**config.mk**
```make
export PLATFORM = asap7
export DESIGN_NAME = alu_chunk_sequencer
export DESIGN_NICKNAME = d
export VERILOG_FILES = /design/src/rtl/alu_seq_pkg.sv /design/src/rtl/alu_chunk.sv /design/src/rtl/alu_chunk_sequencer.sv
export SDC_FILE = /design/constraint.sdc
export NUM_CORES = 1
export LEC_CHECK = 0
export BUFFER_PORTS_ARGS = -buffer_cell BUFx4_ASAP7_75t_R
export CORE_UTILIZATION = 30
export CORNER = TC
export DETAILED_ROUTE_END_ITERATION = 12
export HOLD_SLACK_MARGIN = 2.0
export SYNTH_ARGS = -nofsm -noshare
export SYNTH_HDL_FRONTEND = slang
export SYNTH_SLANG_ARGS = --single-unit
```
**constraint.sdc**
```tcl
# times in ps, capacitances in fF
create_clock -name clk -period 736 [get_ports clk]
set_input_delay 110.4 -clock clk [delete_from_list [all_inputs] [get_ports clk]]
set_output_delay 110.4 -clock clk [all_outputs]
set_load 2 [all_outputs]
```
**src/rtl/alu_seq_pkg.sv**
```systemverilog
// Shared opcode and state definitions for the chunked ALU sequencer.
// The opcode encoding doubles as the 3-bit selector of the alu_chunk slice.
package alu_seq_pkg;

  typedef enum logic [2:0] {
    OP_ADD  = 3'd0,
    OP_SUB  = 3'd1,
    OP_XOR  = 3'd2,
    OP_SLT  = 3'd3,
    OP_AND  = 3'd4,
    OP_NAND = 3'd5,
    OP_NOR  = 3'd6,
    OP_OR   = 3'd7
  } op_e;

  typedef enum logic [1:0] {
    S_IDLE = 2'd0,
    S_RUN  = 2'd1,
    S_DONE = 2'd2
  } state_e;

endpackage

```
**src/rtl/alu_chunk.sv**
```systemverilog
// One CHUNK-bit combinational ALU slice: ripple add/sub with carry chaining,
// bitwise logic, and an MSB-first signed-compare step carrying eq/ans state.
module alu_chunk
  import alu_seq_pkg::*;
#(
  parameter int CHUNK = 4
) (
  input  logic [CHUNK-1:0] a,
  input  logic [CHUNK-1:0] b,
  input  op_e              op,
  input  logic             carry_in,
  input  logic             eq_in,
  input  logic             ans_in,
  input  logic             top,
  output logic [CHUNK-1:0] result,
  output logic             carry_out,
  output logic             eq_out,
  output logic             ans_out
);

  logic [CHUNK-1:0] b_eff;
  logic [CHUNK:0]   sum;

  always_comb begin
    b_eff     = (op == OP_SUB) ? ~b : b;
    sum       = {1'b0, a} + {1'b0, b_eff} + {{CHUNK{1'b0}}, carry_in};
    result    = '0;
    carry_out = 1'b0;
    eq_out    = eq_in;
    ans_out   = ans_in;
    case (op)
      OP_ADD, OP_SUB: begin
        result    = sum[CHUNK-1:0];
        carry_out = sum[CHUNK];
      end
      OP_XOR:  result = a ^ b;
      OP_AND:  result = a & b;
      OP_NAND: result = ~(a & b);
      OP_NOR:  result = ~(a | b);
      OP_OR:   result = a | b;
      OP_SLT: begin
        // The first differing bit decides; on the sign bit a set 'a' means a is negative.
        for (int i = CHUNK - 1; i >= 0; i--) begin
          if (eq_out && (a[i] != b[i])) begin
            eq_out  = 1'b0;
            ans_out = (top && (i == CHUNK - 1)) ? a[i] : (~a[i] & b[i]);
          end
        end
      end
      default: result = '0;
    endcase
  end

endmodule

```
**src/rtl/alu_chunk_sequencer.sv**
```systemverilog
// Time-shares one CHUNK-bit ALU slice across a WIDTH-bit operation (IDLE/RUN/DONE).
// Define ALU_SEQ_EARLY_EXIT_EN to let SLT finish as soon as its answer is decided.
module alu_chunk_sequencer
  import alu_seq_pkg::*;
#(
  parameter int WIDTH = 32,
  parameter int CHUNK = 4
) (
  input  logic             clk,
  input  logic             rst_n,
  input  logic             in_valid,
  output logic             in_ready,
  input  logic [2:0]       in_op,
  input  logic [WIDTH-1:0] in_a,
  input  logic [WIDTH-1:0] in_b,
  output logic             out_valid,
  input  logic             out_ready,
  output logic [WIDTH-1:0] out_result,
  output logic             out_carry,
  output logic             out_overflow,
  output logic             out_zero
);

  localparam int NCHUNK = WIDTH / CHUNK;
  localparam int CW     = (NCHUNK > 1) ? $clog2(NCHUNK) : 1;

  state_e           state_q, state_d;
  op_e              op_q, op_d;
  logic [WIDTH-1:0] a_q, a_d, b_q, b_d, res_q, res_d;
  logic [CW-1:0]    cnt_q, cnt_d, idx;
  logic             carry_q, carry_d, eq_q, eq_d, ans_q, ans_d;
  logic [WIDTH-1:0] out_result_q, out_result_d;
  logic             out_carry_q, out_carry_d;
  logic             out_overflow_q, out_overflow_d;
  logic             out_zero_q, out_zero_d;
  logic             in_ready_c, finish;
  logic [WIDTH-1:0] final_res;

  logic [CHUNK-1:0] chk_a, chk_b, chk_result;
  logic             chk_carry, chk_eq, chk_ans, chk_top;

  // SLT walks MSB-first so the sign chunk is seen first; everything else goes LSB-first.
  always_comb begin
    idx     = (op_q == OP_SLT) ? (CW'(NCHUNK - 1) - cnt_q) : cnt_q;
    chk_a   = a_q[idx*CHUNK +: CHUNK];
    chk_b   = b_q[idx*CHUNK +: CHUNK];
    chk_top = (idx == CW'(NCHUNK - 1));
  end

  alu_chunk #(.CHUNK(CHUNK)) u_chunk (
    .a         (chk_a),
    .b         (chk_b),
    .op        (op_q),
    .carry_in  (carry_q),
    .eq_in     (eq_q),
    .ans_in    (ans_q),
    .top       (chk_top),
    .result    (chk_result),
    .carry_out (chk_carry),
    .eq_out    (chk_eq),
    .ans_out   (chk_ans)
  );

  always_comb begin
    state_d        = state_q;
    op_d           = op_q;
    a_d            = a_q;
    b_d            = b_q;
    res_d          = res_q;
    cnt_d          = cnt_q;
    carry_d        = carry_q;
    eq_d           = eq_q;
    ans_d          = ans_q;
    out_result_d   = out_result_q;
    out_carry_d    = out_carry_q;
    out_overflow_d = out_overflow_q;
    out_zero_d     = out_zero_q;
    in_ready_c     = 1'b0;
    out_valid      = 1'b0;
    finish         = 1'b0;
    final_res      = '0;
    case (state_q)
      S_IDLE: begin
        in_ready_c = 1'b1;
        if (in_valid) begin
          op_d    = op_e'(in_op);
          a_d     = in_a;
          b_d     = in_b;
          res_d   = '0;
          cnt_d   = '0;
          carry_d = (op_e'(in_op) == OP_SUB);
          eq_d    = 1'b1;
          ans_d   = 1'b0;
          state_d = S_RUN;
        end
      end
      S_RUN: begin
        res_d[idx*CHUNK +: CHUNK] = chk_result;
        carry_d = chk_carry;
        eq_d    = chk_eq;
        ans_d   = chk_ans;
        cnt_d   = cnt_q + 1'b1;
        finish  = (cnt_q == CW'(NCHUNK - 1));
`ifdef ALU_SEQ_EARLY_EXIT_EN
        if ((op_q == OP_SLT) && !chk_eq) finish = 1'b1;
`endif
        if (finish) begin
          final_res      = (op_q == OP_SLT) ? {{(WIDTH-1){1'b0}}, chk_ans} : res_d;
          out_result_d   = final_res;
          out_zero_d     = (final_res == '0);
          out_carry_d    = 1'b0;
          out_overflow_d = 1'b0;
          if (op_q == OP_ADD) begin
            out_carry_d    = chk_carry;
            out_overflow_d = (a_q[WIDTH-1] == b_q[WIDTH-1]) && (final_res[WIDTH-1] != a_q[WIDTH-1]);
          end else if (op_q == OP_SUB) begin
            out_carry_d    = chk_carry;
            out_overflow_d = (a_q[WIDTH-1] != b_q[WIDTH-1]) && (final_res[WIDTH-1] != a_q[WIDTH-1]);
          end
          state_d = S_DONE;
        end
      end
      S_DONE: begin
        out_valid = 1'b1;
        if (out_ready) state_d = S_IDLE;
      end
      default: state_d = S_IDLE;
    endcase
  end

  always_ff @(posedge clk) begin
    if (!rst_n) begin
      state_q        <= S_IDLE;
      op_q           <= OP_ADD;
      a_q            <= '0;
      b_q            <= '0;
      res_q          <= '0;
      cnt_q          <= '0;
      carry_q        <= 1'b0;
      eq_q           <= 1'b0;
      ans_q          <= 1'b0;
      out_result_q   <= '0;
      out_carry_q    <= 1'b0;
      out_overflow_q <= 1'b0;
      out_zero_q     <= 1'b0;
    end else begin
      state_q        <= state_d;
      op_q           <= op_d;
      a_q            <= a_d;
      b_q            <= b_d;
      res_q          <= res_d;
      cnt_q          <= cnt_d;
      carry_q        <= carry_d;
      eq_q           <= eq_d;
      ans_q          <= ans_d;
      out_result_q   <= out_result_d;
      out_carry_q    <= out_carry_d;
      out_overflow_q <= out_overflow_d;
      out_zero_q     <= out_zero_d;
    end
  end

  assign in_ready     = in_ready_c & rst_n;
  assign out_result   = out_result_q;
  assign out_carry    = out_carry_q;
  assign out_overflow = out_overflow_q;
  assign out_zero     = out_zero_q;

endmodule

```
==> results of run 1 <==
==> stage by stage <==
stage               std cells  cell area (um2)
floorplan                 945              121
global placement         1145              132
detailed placement       1145              132
CTS                      1176              137
global route             1176              137
finish                   1176              137
==> path summary, 6_finish.rpt <==
kind | start | end | slack, ps | cells past startpoint
worst max register to register | cnt_q[1] | out_zero | 33 | 19
worst min-delay path | out_result[7] | out_result[7] | 52 | 1
worst max-delay path | cnt_q[1] | out_zero | 33 | 19
worst min register to register | out_result[7] | out_result[7] | 52 | 1
==> routing by layer <==
layer  routed length [um]  track usage  up-vias
M7                      0            0        -
M6                      0            0        0
M5                     63       0.0149        0
M4                    256       0.0222       73
M3                   1530        0.154      535
M2                   1300        0.186     5123
M1                      -            -     3542
==> flip-flops by register name, indices dropped and copies added (netlist names) <==
register / cells
op_q: 3
res_q: 32
ans_q: 1
a_q: 32
cnt_q: 3
carry_q: 1
out_zero: 1
out_overflow: 1
out_result: 32
state_q: 2
eq_q: 1
b_q: 32
out_carry: 1
==> cells by family after synthesis <==
kind of cell             count (synthesis)  synth area share
AO/OA/AOI/OAI                          313             0.306
XOR/XNOR                                 9            0.0120
adder cells (fa/ha/maj)                  5           0.00665
buffers and inverters                  141            0.0746
flip-flops                             142             0.343
AND/OR/NAND/NOR                        335             0.258
==> final cells by class <==
cell class	instances	area (um2)
clock buffers	25	4.86
clock inverters	6	0.525
fillers	1842	257
inverters	70	3.15
multi-input cells	662	70.1
flip-flops and latches	142	41.4
well taps	146	4.26
repair buffers	125	12.6
==> Yosys cell counts, types with 2 or more instances <==
cell type    n
OA222x2      2
INVx1       65
OR4x1        9
AOI211x1     6
AO21x1      78
MAJx2        3
AO221x1      3
OA211x2     87
BUFx6f       7
OA21x2      27
NOR2x1      32
OA31x2       2
XNOR2x2      9
NOR3x1       5
AND2x2      61
NAND2x1    106
AND5x1       7
OR5x1        3
OR3x2        2
AO21x2       2
AOI221x1     2
OA22x2       4
OAI22x1     44
FAx1         2
OAI21x1      7
AND4x1      24
AOI21x1     20
DFFHQNx1   142
BUFx2       55
OR3x1       43
INVx2        4
AND3x1      19
AND2x4       2
BUFx3        8
AO32x1      20
AO211x2      4
NAND2x2      2
AOI22x1      2
OR2x2       16
==> worst max-delay path, stage by stage, from the launching register on <==
cell and delay (ps):
DFFHQNx1 79, INVx2 41, OR4x1 71, AO21x1 31, AND5x1 25, NOR2x1 24, INVx2 23, FAx1 48
INVx1 24, FAx1 34, INVx1 18, AND2x2 26, NAND3x1 19, AOI22x1 17, AOI211x1 48, AND4x1 44
AO21x1 27, AND4x1 34, AO32x1 25, AO32x1 24
==> where the power goes <==
| group | internal (W) | total [W] | leakage [nW] | switching, W |
|---|---|---|---|---|
| registers | 0.000242 | 0.000253 | 31.6 | 0.0000107 |
| logic | 0.0000663 | 0.000147 | 89.4 | 0.0000808 |
| clock network | 0.000138 | 0.000234 | 7.76 | 0.0000957 |
| total | 0.000447 | 0.000634 | 129 | 0.000187 |
==> results_dict.tcl, run 1 <==
set metrics [dict create \
    first_iter_violations 269 \
    required_ps 806 \
    ys_seq_elements 142 \
    synth_area_leader_cell "DFFHQNx1" \
    fin_util 0.348 \
    synth_area_leaders "DFFHQNx1 34%, OA211x2 8.4%, NAND2x1 7.7%" \
    grt_max_degree 111 \
    worst_pin_slew_ps 271 \
    die_x_um 22.0 \
    dpl.hpwl_mm 2.34 \
    clk_pin_slew_ps 16 \
    wl_per_cell_um 2.68 \
    power_w 0.000634 \
    cp_max_fo 14 \
    rsz0062_at_grt "false" \
    grt.overflow.total 0 \
    period_share 0.955 \
    outcome "completed" \
    clk_latency_ps 88 \
    min_period_ps 703 \
    drv_cap 0 \
    fin_ws_ps 32.9 \
    mostFrequentLayoutCells "142 x DFFHQNx1, 108 x BUFx4, 106 x NAND2x1" \
    final_common_cell "DFFHQNx1" \
    worstPathArrival_ps 774 \
    viasPerCell 7.89 \
    critPathKind "register to register" \
    post-cts-setup-buffer-count 0 \
    cts_buffer_depth 2 \
    num-nets-final 1091 \
    die_area_um2 486 \
    htree_num_levels 4 \
    hold_slack_ps 52.4 \
    grt_pass1_wl_mm 4.70 \
    ios 108 \
    synth.avg_cell_area_um2 0.128 \
    fmax_mhz 1420 \
    drcViolationCount 0 \
    cts_resized 0 \
    grtUsageTotal 0.0776 \
    pre_cts_slack_ps 36.9 \
    setup.worst_path.end_class "register" \
    start_util 0.306 \
    async_flop_share 0 \
    drtAntennaViolNets 0 \
    ys_seq_area_frac 0.343 \
    hold_class "register to register" \
    cts_root_buf "BUFx4" \
    cts_tree "built" \
    finalHoldViolations 0 \
    max-vdd-ir-drop_v 0.00137 \
    postSynthCellCount 945 \
    diodes 0 \
    powerDensity_nw_per_um2 4630 \
    cts_sinks 142 \
    drt_wl_total_mm 3.15 \
    drv_slew 0 \
    slew_headroom 0.153 \
    core_um2 394 \
    area_growth_pct 13.6 \
    hold_buffers 0 \
    vias 9273 \
    synth_warnings 1 \
    syn_nets 1018 \
    synth_cell_types 48 \
    timing.setup.tns_ps 0 \
    drive_gt1_frac 0.378 \
    synth_area_um2 121 \
    gp_congestion 0.584 \
    cts_buffers 17 \
    synthFlopType "DFFHQNx1" \
    p_leak_nw 129 \
    firstDrtPassIters 4 \
    die_h_um 22.0 \
    setup_viol 0 \
    startpoint_type "register" \
    fin_skew_ps 8.81 \
    port_buffers 107 \
    synth_top_area_frac 0.343 \
    grt_pass1_vias 8168 \
    std_cell_rows 73 \
]
(Power assumes the default switching activity.)
==> inputs of run 2 (changes only) <==
REMOVE_ABC_BUFFERS = 1   (was unset)
==> results_dict.tcl, run 2 (same netlist as run 1, synthesis figures left out) <==
set metrics [dict create \
    cts_tree "built" \
    p_leak_nw 129 \
    cts_buffers 17 \
    busiest_layer "M2" \
    vias 9255 \
    grt.overflow.total 0 \
    cp_num_buf_inv 4 \
    fin_skew_ps 7.32 \
    drcViolationCount 0 \
    required_ps 806 \
    gr-usage-m2 0.181 \
    clk_pin_slew_ps 16 \
    fmax_mhz 1420 \
    drtAntennaViolNets 0 \
    hold_class "register to register" \
    min_period_ps 704 \
    worstPathArrival_ps 774 \
    cts_root_buf "BUFx4" \
    area_growth_pct 13.4 \
    drt_wl_total_mm 3.06 \
    gp_congestion 0.588 \
    core_um2 394 \
    cts_resized 0 \
    comb_power_share 0.236 \
    finalHoldViolations 0 \
    cp_max_fo 14 \
    seq_power_share 0.405 \
    diodes 0 \
    min_path_cells 1 \
    slowest_stage "DFFHQNx1" \
    hold_slack_ps 52.4 \
    grt_pass1_vias 8171 \
    drv_cap 0 \
    clkPwrFrac 0.359 \
    cts_sinks 142 \
    max-vdd-ir-drop_v 0.00147 \
    powerDensity_nw_per_um2 4570 \
    dp_cells 1145 \
    ios 108 \
    drv_slew 0 \
    worst_pin_slew_ps 268 \
    switching_share 0.298 \
    p_int_w 0.000438 \
    grt_max_degree 88 \
    firstDrtPassIters 4 \
    rr_startpoint "cnt_q[1]" \
    viasPerCell 7.87 \
    grtUsageTotal 0.0755 \
    startpoint_type "register" \
    rsz0062_at_grt "false" \
    hold_buffers 0 \
    rrSetupSlack_ps 32 \
    cts_buffer_depth 2 \
    power_w 0.000624 \
    drive_gt1_frac 0.378 \
    htree_num_levels 4 \
    mostFrequentLayoutCells "142 x DFFHQNx1, 108 x BUFx4, 106 x NAND2x1" \
    die_x_um 22.0 \
    die_area_um2 486 \
    final_common_cell "DFFHQNx1" \
    crit_chain "INVx2 > OR4x1 > AO21x1 > AND5x1 > NOR2x1 > INVx2 > FAx1 > INVx1 > FAx1 > INVx1 > AND2x2 > NAND3x1 > AOI22x1 > AOI211x1 > AND4x1 > AO21x1 > AND4x1 > AO32x1 > AO32x1" \
    instances_no_fill 1176 \
    min_to "out_result[11]" \
    period_share 0.957 \
    cp_top_family "simple AND/OR/NAND/NOR gates" \
    hp-start "out_result[11]" \
    start_util 0.306 \
    use_m3 0.144 \
    timing.setup.tns_ps 0 \
    critPathKind "register to register" \
    clk_latency_ps 88 \
    use_m4 0.0241 \
    setup.worst_path.end_class "register" \
    p_sw_w 0.000186 \
    dpl.hpwl_mm 2.26 \
    first_iter_violations 353 \
    wl_per_cell_um 2.60 \
    slowest_delay_ps 78 \
    r2r_cells 19 \
    grt_pass1_wl_mm 4.61 \
    setup_viol 0 \
    slew_headroom 0.163 \
    port_buffers 107 \
    die_h_um 22.0 \
    num-nets-final 1091 \
    post-cts-setup-buffer-count 0 \
    rr_endpoint "out_zero" \
    std_cell_rows 73 \
    outcome "completed" \
]
==> run 2: area by class of cell <==
type / count / area (um2)
clock buffers: 24 / 4.51
clock inverters: 7 / 0.612
repair buffers: 125 / 12.6
inverters: 70 / 3.15
flip-flops and latches: 142 / 41.4
fillers: 1845 / 257
multi-input cells: 662 / 70.1
well taps: 146 / 4.26
==> run 2: layer usage <==
layer	up-vias	wire, um
M4	85	257
M6	0	0
M5	2	93
M2	5107	1260
M1	3542	-
M3	519	1440
M7	-	0
==> run 2: worst reg2reg max path, stage by stage, from the launching register on <==
cell and delay (ps):
DFFHQNx1 78, INVx2 42, OR4x1 73, AO21x1 33, AND5x1 24, NOR2x1 25
INVx2 25, FAx1 46, INVx1 24, FAx1 34, INVx1 18, AND2x2 27
NAND3x1 19, AOI22x1 16, AOI211x1 48, AND4x1 45, AO21x1 27, AND4x1 35
AO32x1 25, AO32x1 24
==> run 2: how the worst max path moves through the flow <==
stage	from	end	slack, ps	cells past startpoint
after floorplan	cnt_q[1]	out_zero	-44	19
after global placement	cnt_q[1]	out_zero	46	20
after detailed placement	cnt_q[1]	out_zero	39	19
final	cnt_q[1]	out_zero	32	19
after global routing	cnt_q[1]	out_zero	7	19
after CTS	cnt_q[1]	out_zero	38	19
==> run 2: through the flow <==
step | util | cell area, um2 | setup WS, ps
floorplan | - | 115 | -44.4
global placement | 0.334 | 132 | 46.3
detailed placement | 0.334 | 132 | 39.3
CTS | 0.347 | 137 | 38.4
global route | 0.347 | 137 | 7.39
finish | 0.347 | 137 | 31.9
==> run 2: power groups by stage <==
stage	sequential [W]	combinational, W	clock [W]
floorplan	0.000260	0.000117	0
global placement	0.000260	0.000146	0
detailed placement	0.000260	0.000146	0
CTS	0.000253	0.000147	0.000227
global route	0.000253	0.000154	0.000234
finish	0.000253	0.000147	0.000224
==> inputs of run 3 (changes only) <==
CTS_BUF_LIST = BUFx8_ASAP7_75t_R   (was unset)
==> results_dict.tcl, run 3 (same netlist as run 1, synthesis figures left out) <==
set metrics [dict create \
    outcome "completed" \
    startpoint_type "register" \
    diodes 0 \
    slowest_stage "DFFHQNx1" \
    cts_root_buf "BUFx8" \
    viasPerCell 7.85 \
    gr-usage-m2 0.182 \
    rrSetupSlack_ps 35 \
    hold_buffers 0 \
    crit_chain "INVx2 > OR4x1 > AO21x1 > AND5x1 > NOR2x1 > INVx2 > FAx1 > INVx1 > FAx1 > INVx1 > AND2x2 > NAND3x1 > AOI22x1 > AOI211x1 > AND4x1 > AO21x1 > AND4x1 > AO32x1 > AO32x1" \
    min_period_ps 701 \
    drv_slew 0 \
    num-nets-final 1091 \
    setup_viol 0 \
    rr_endpoint "out_zero" \
    cp_num_buf_inv 4 \
    cts_buffer_depth 2 \
    hp-start "out_result[27]" \
    drcViolationCount 0 \
    fin_ws_ps 35.3 \
    drt_wl_total_mm 3.04 \
    setup.worst_path.end_class "register" \
    min_to "out_result[27]" \
    cts_resized 0 \
    fin_skew_ps 7.14 \
    max-vdd-ir-drop_v 0.00134 \
    hold_slack_ps 52.4 \
    firstDrtPassIters 4 \
    core_um2 394 \
    powerDensity_nw_per_um2 4250 \
    cts_tree "built" \
    required_ps 787 \
    area_growth_pct 12.4 \
    vias 9233 \
    timing.setup.tns_ps 0 \
    start_util 0.306 \
    cp_max_fo 14 \
    clk_latency_ps 67 \
    finalHoldViolations 0 \
    critPathKind "register to register" \
    r2r_cells 19 \
    worstPathArrival_ps 752 \
    post-cts-setup-buffer-count 0 \
    power_w 0.000575 \
    dpl.hpwl_mm 2.26 \
    worst_pin_slew_ps 268 \
    grt_max_degree 88 \
    slowest_delay_ps 78 \
    cts_sinks 142 \
    die_h_um 22.0 \
    die_area_um2 486 \
    min_path_cells 1 \
    drv_cap 0 \
    die_x_um 22.0 \
    htree_num_levels 4 \
    use_m4 0.0248 \
    cp_top_family "simple AND/OR/NAND/NOR gates" \
    rr_startpoint "cnt_q[1]" \
    grtUsageTotal 0.0756 \
    port_buffers 107 \
    slew_headroom 0.163 \
    mostFrequentLayoutCells "142 x DFFHQNx1, 107 x BUFx4, 106 x NAND2x1" \
    busiest_layer "M2" \
    fmax_mhz 1430 \
    p_leak_nw 126 \
    drive_gt1_frac 0.374 \
    grt.overflow.total 0 \
    clk_pin_slew_ps 16 \
    hold_class "register to register" \
    first_iter_violations 325 \
    use_m3 0.144 \
    pre_cts_slack_ps 39.3 \
    ios 108 \
    grt_pass1_vias 8147 \
    std_cell_rows 73 \
    rsz0062_at_grt "false" \
    wl_per_cell_um 2.59 \
    drtAntennaViolNets 0 \
    period_share 0.952 \
    cts_buffers 17 \
    gp_congestion 0.588 \
    final_common_cell "DFFHQNx1" \
    grt_pass1_wl_mm 4.61 \
]
## run 3: worst max path at each step
stage | slack (ps) | start | end | cells after the start
CTS | 39 | cnt_q[1] | out_zero | 19
detailed placement | 39 | cnt_q[1] | out_zero | 19
global route | 10 | cnt_q[1] | out_zero | 19
finish | 35 | cnt_q[1] | out_zero | 19
global placement | 46 | cnt_q[1] | out_zero | 20
floorplan | -44 | cnt_q[1] | out_zero | 19
## run 3: worst register-to-register path, stage delays in order, from the launching register on
cell and delay, ps:
DFFHQNx1 78, INVx2 42, OR4x1 73, AO21x1 33, AND5x1 24, NOR2x1 25, INVx2 25, FAx1 46
INVx1 24, FAx1 34, INVx1 18, AND2x2 27, NAND3x1 19, AOI22x1 16, AOI211x1 48, AND4x1 45
AO21x1 27, AND4x1 35, AO32x1 25, AO32x1 24
## run 3: area by class of cell
class / count / area, um2
multi-input combinational: 662 / 70.1
inverter: 70 / 3.15
tap: 146 / 4.26
clock buffer: 17 / 2.97
timing repair buffer: 125 / 12.6
sequential: 142 / 41.4
clock inverter: 14 / 0.991
fill: 1850 / 258
## run 3: through the flow
step,util,std cells,instance area (um2)
6_report,0.344,1176,136
5_1_grt,0.344,1176,136
2_1_floorplan,-,874,115
3_5_place_dp,0.334,1145,132
4_1_cts,0.344,1176,136
3_3_place_gp,0.334,1145,132
## run 3: report_power, final
group	switching, W	total [W]	internal (W)
logic	0.0000808	0.000147	0.0000661
registers	0.0000105	0.000252	0.000242
clock network	0.0000910	0.000176	0.0000850
total	0.000182	0.000575	0.000393
## run 3: per-layer routing
| metal | up-vias | wire (um) |
|---|---|---|
| M1 | 3542 | - |
| M7 | - | 0 |
| M6 | 0 | 0 |
| M3 | 569 | 1430 |
| M5 | 2 | 88 |
| M4 | 83 | 272 |
| M2 | 5037 | 1250 |
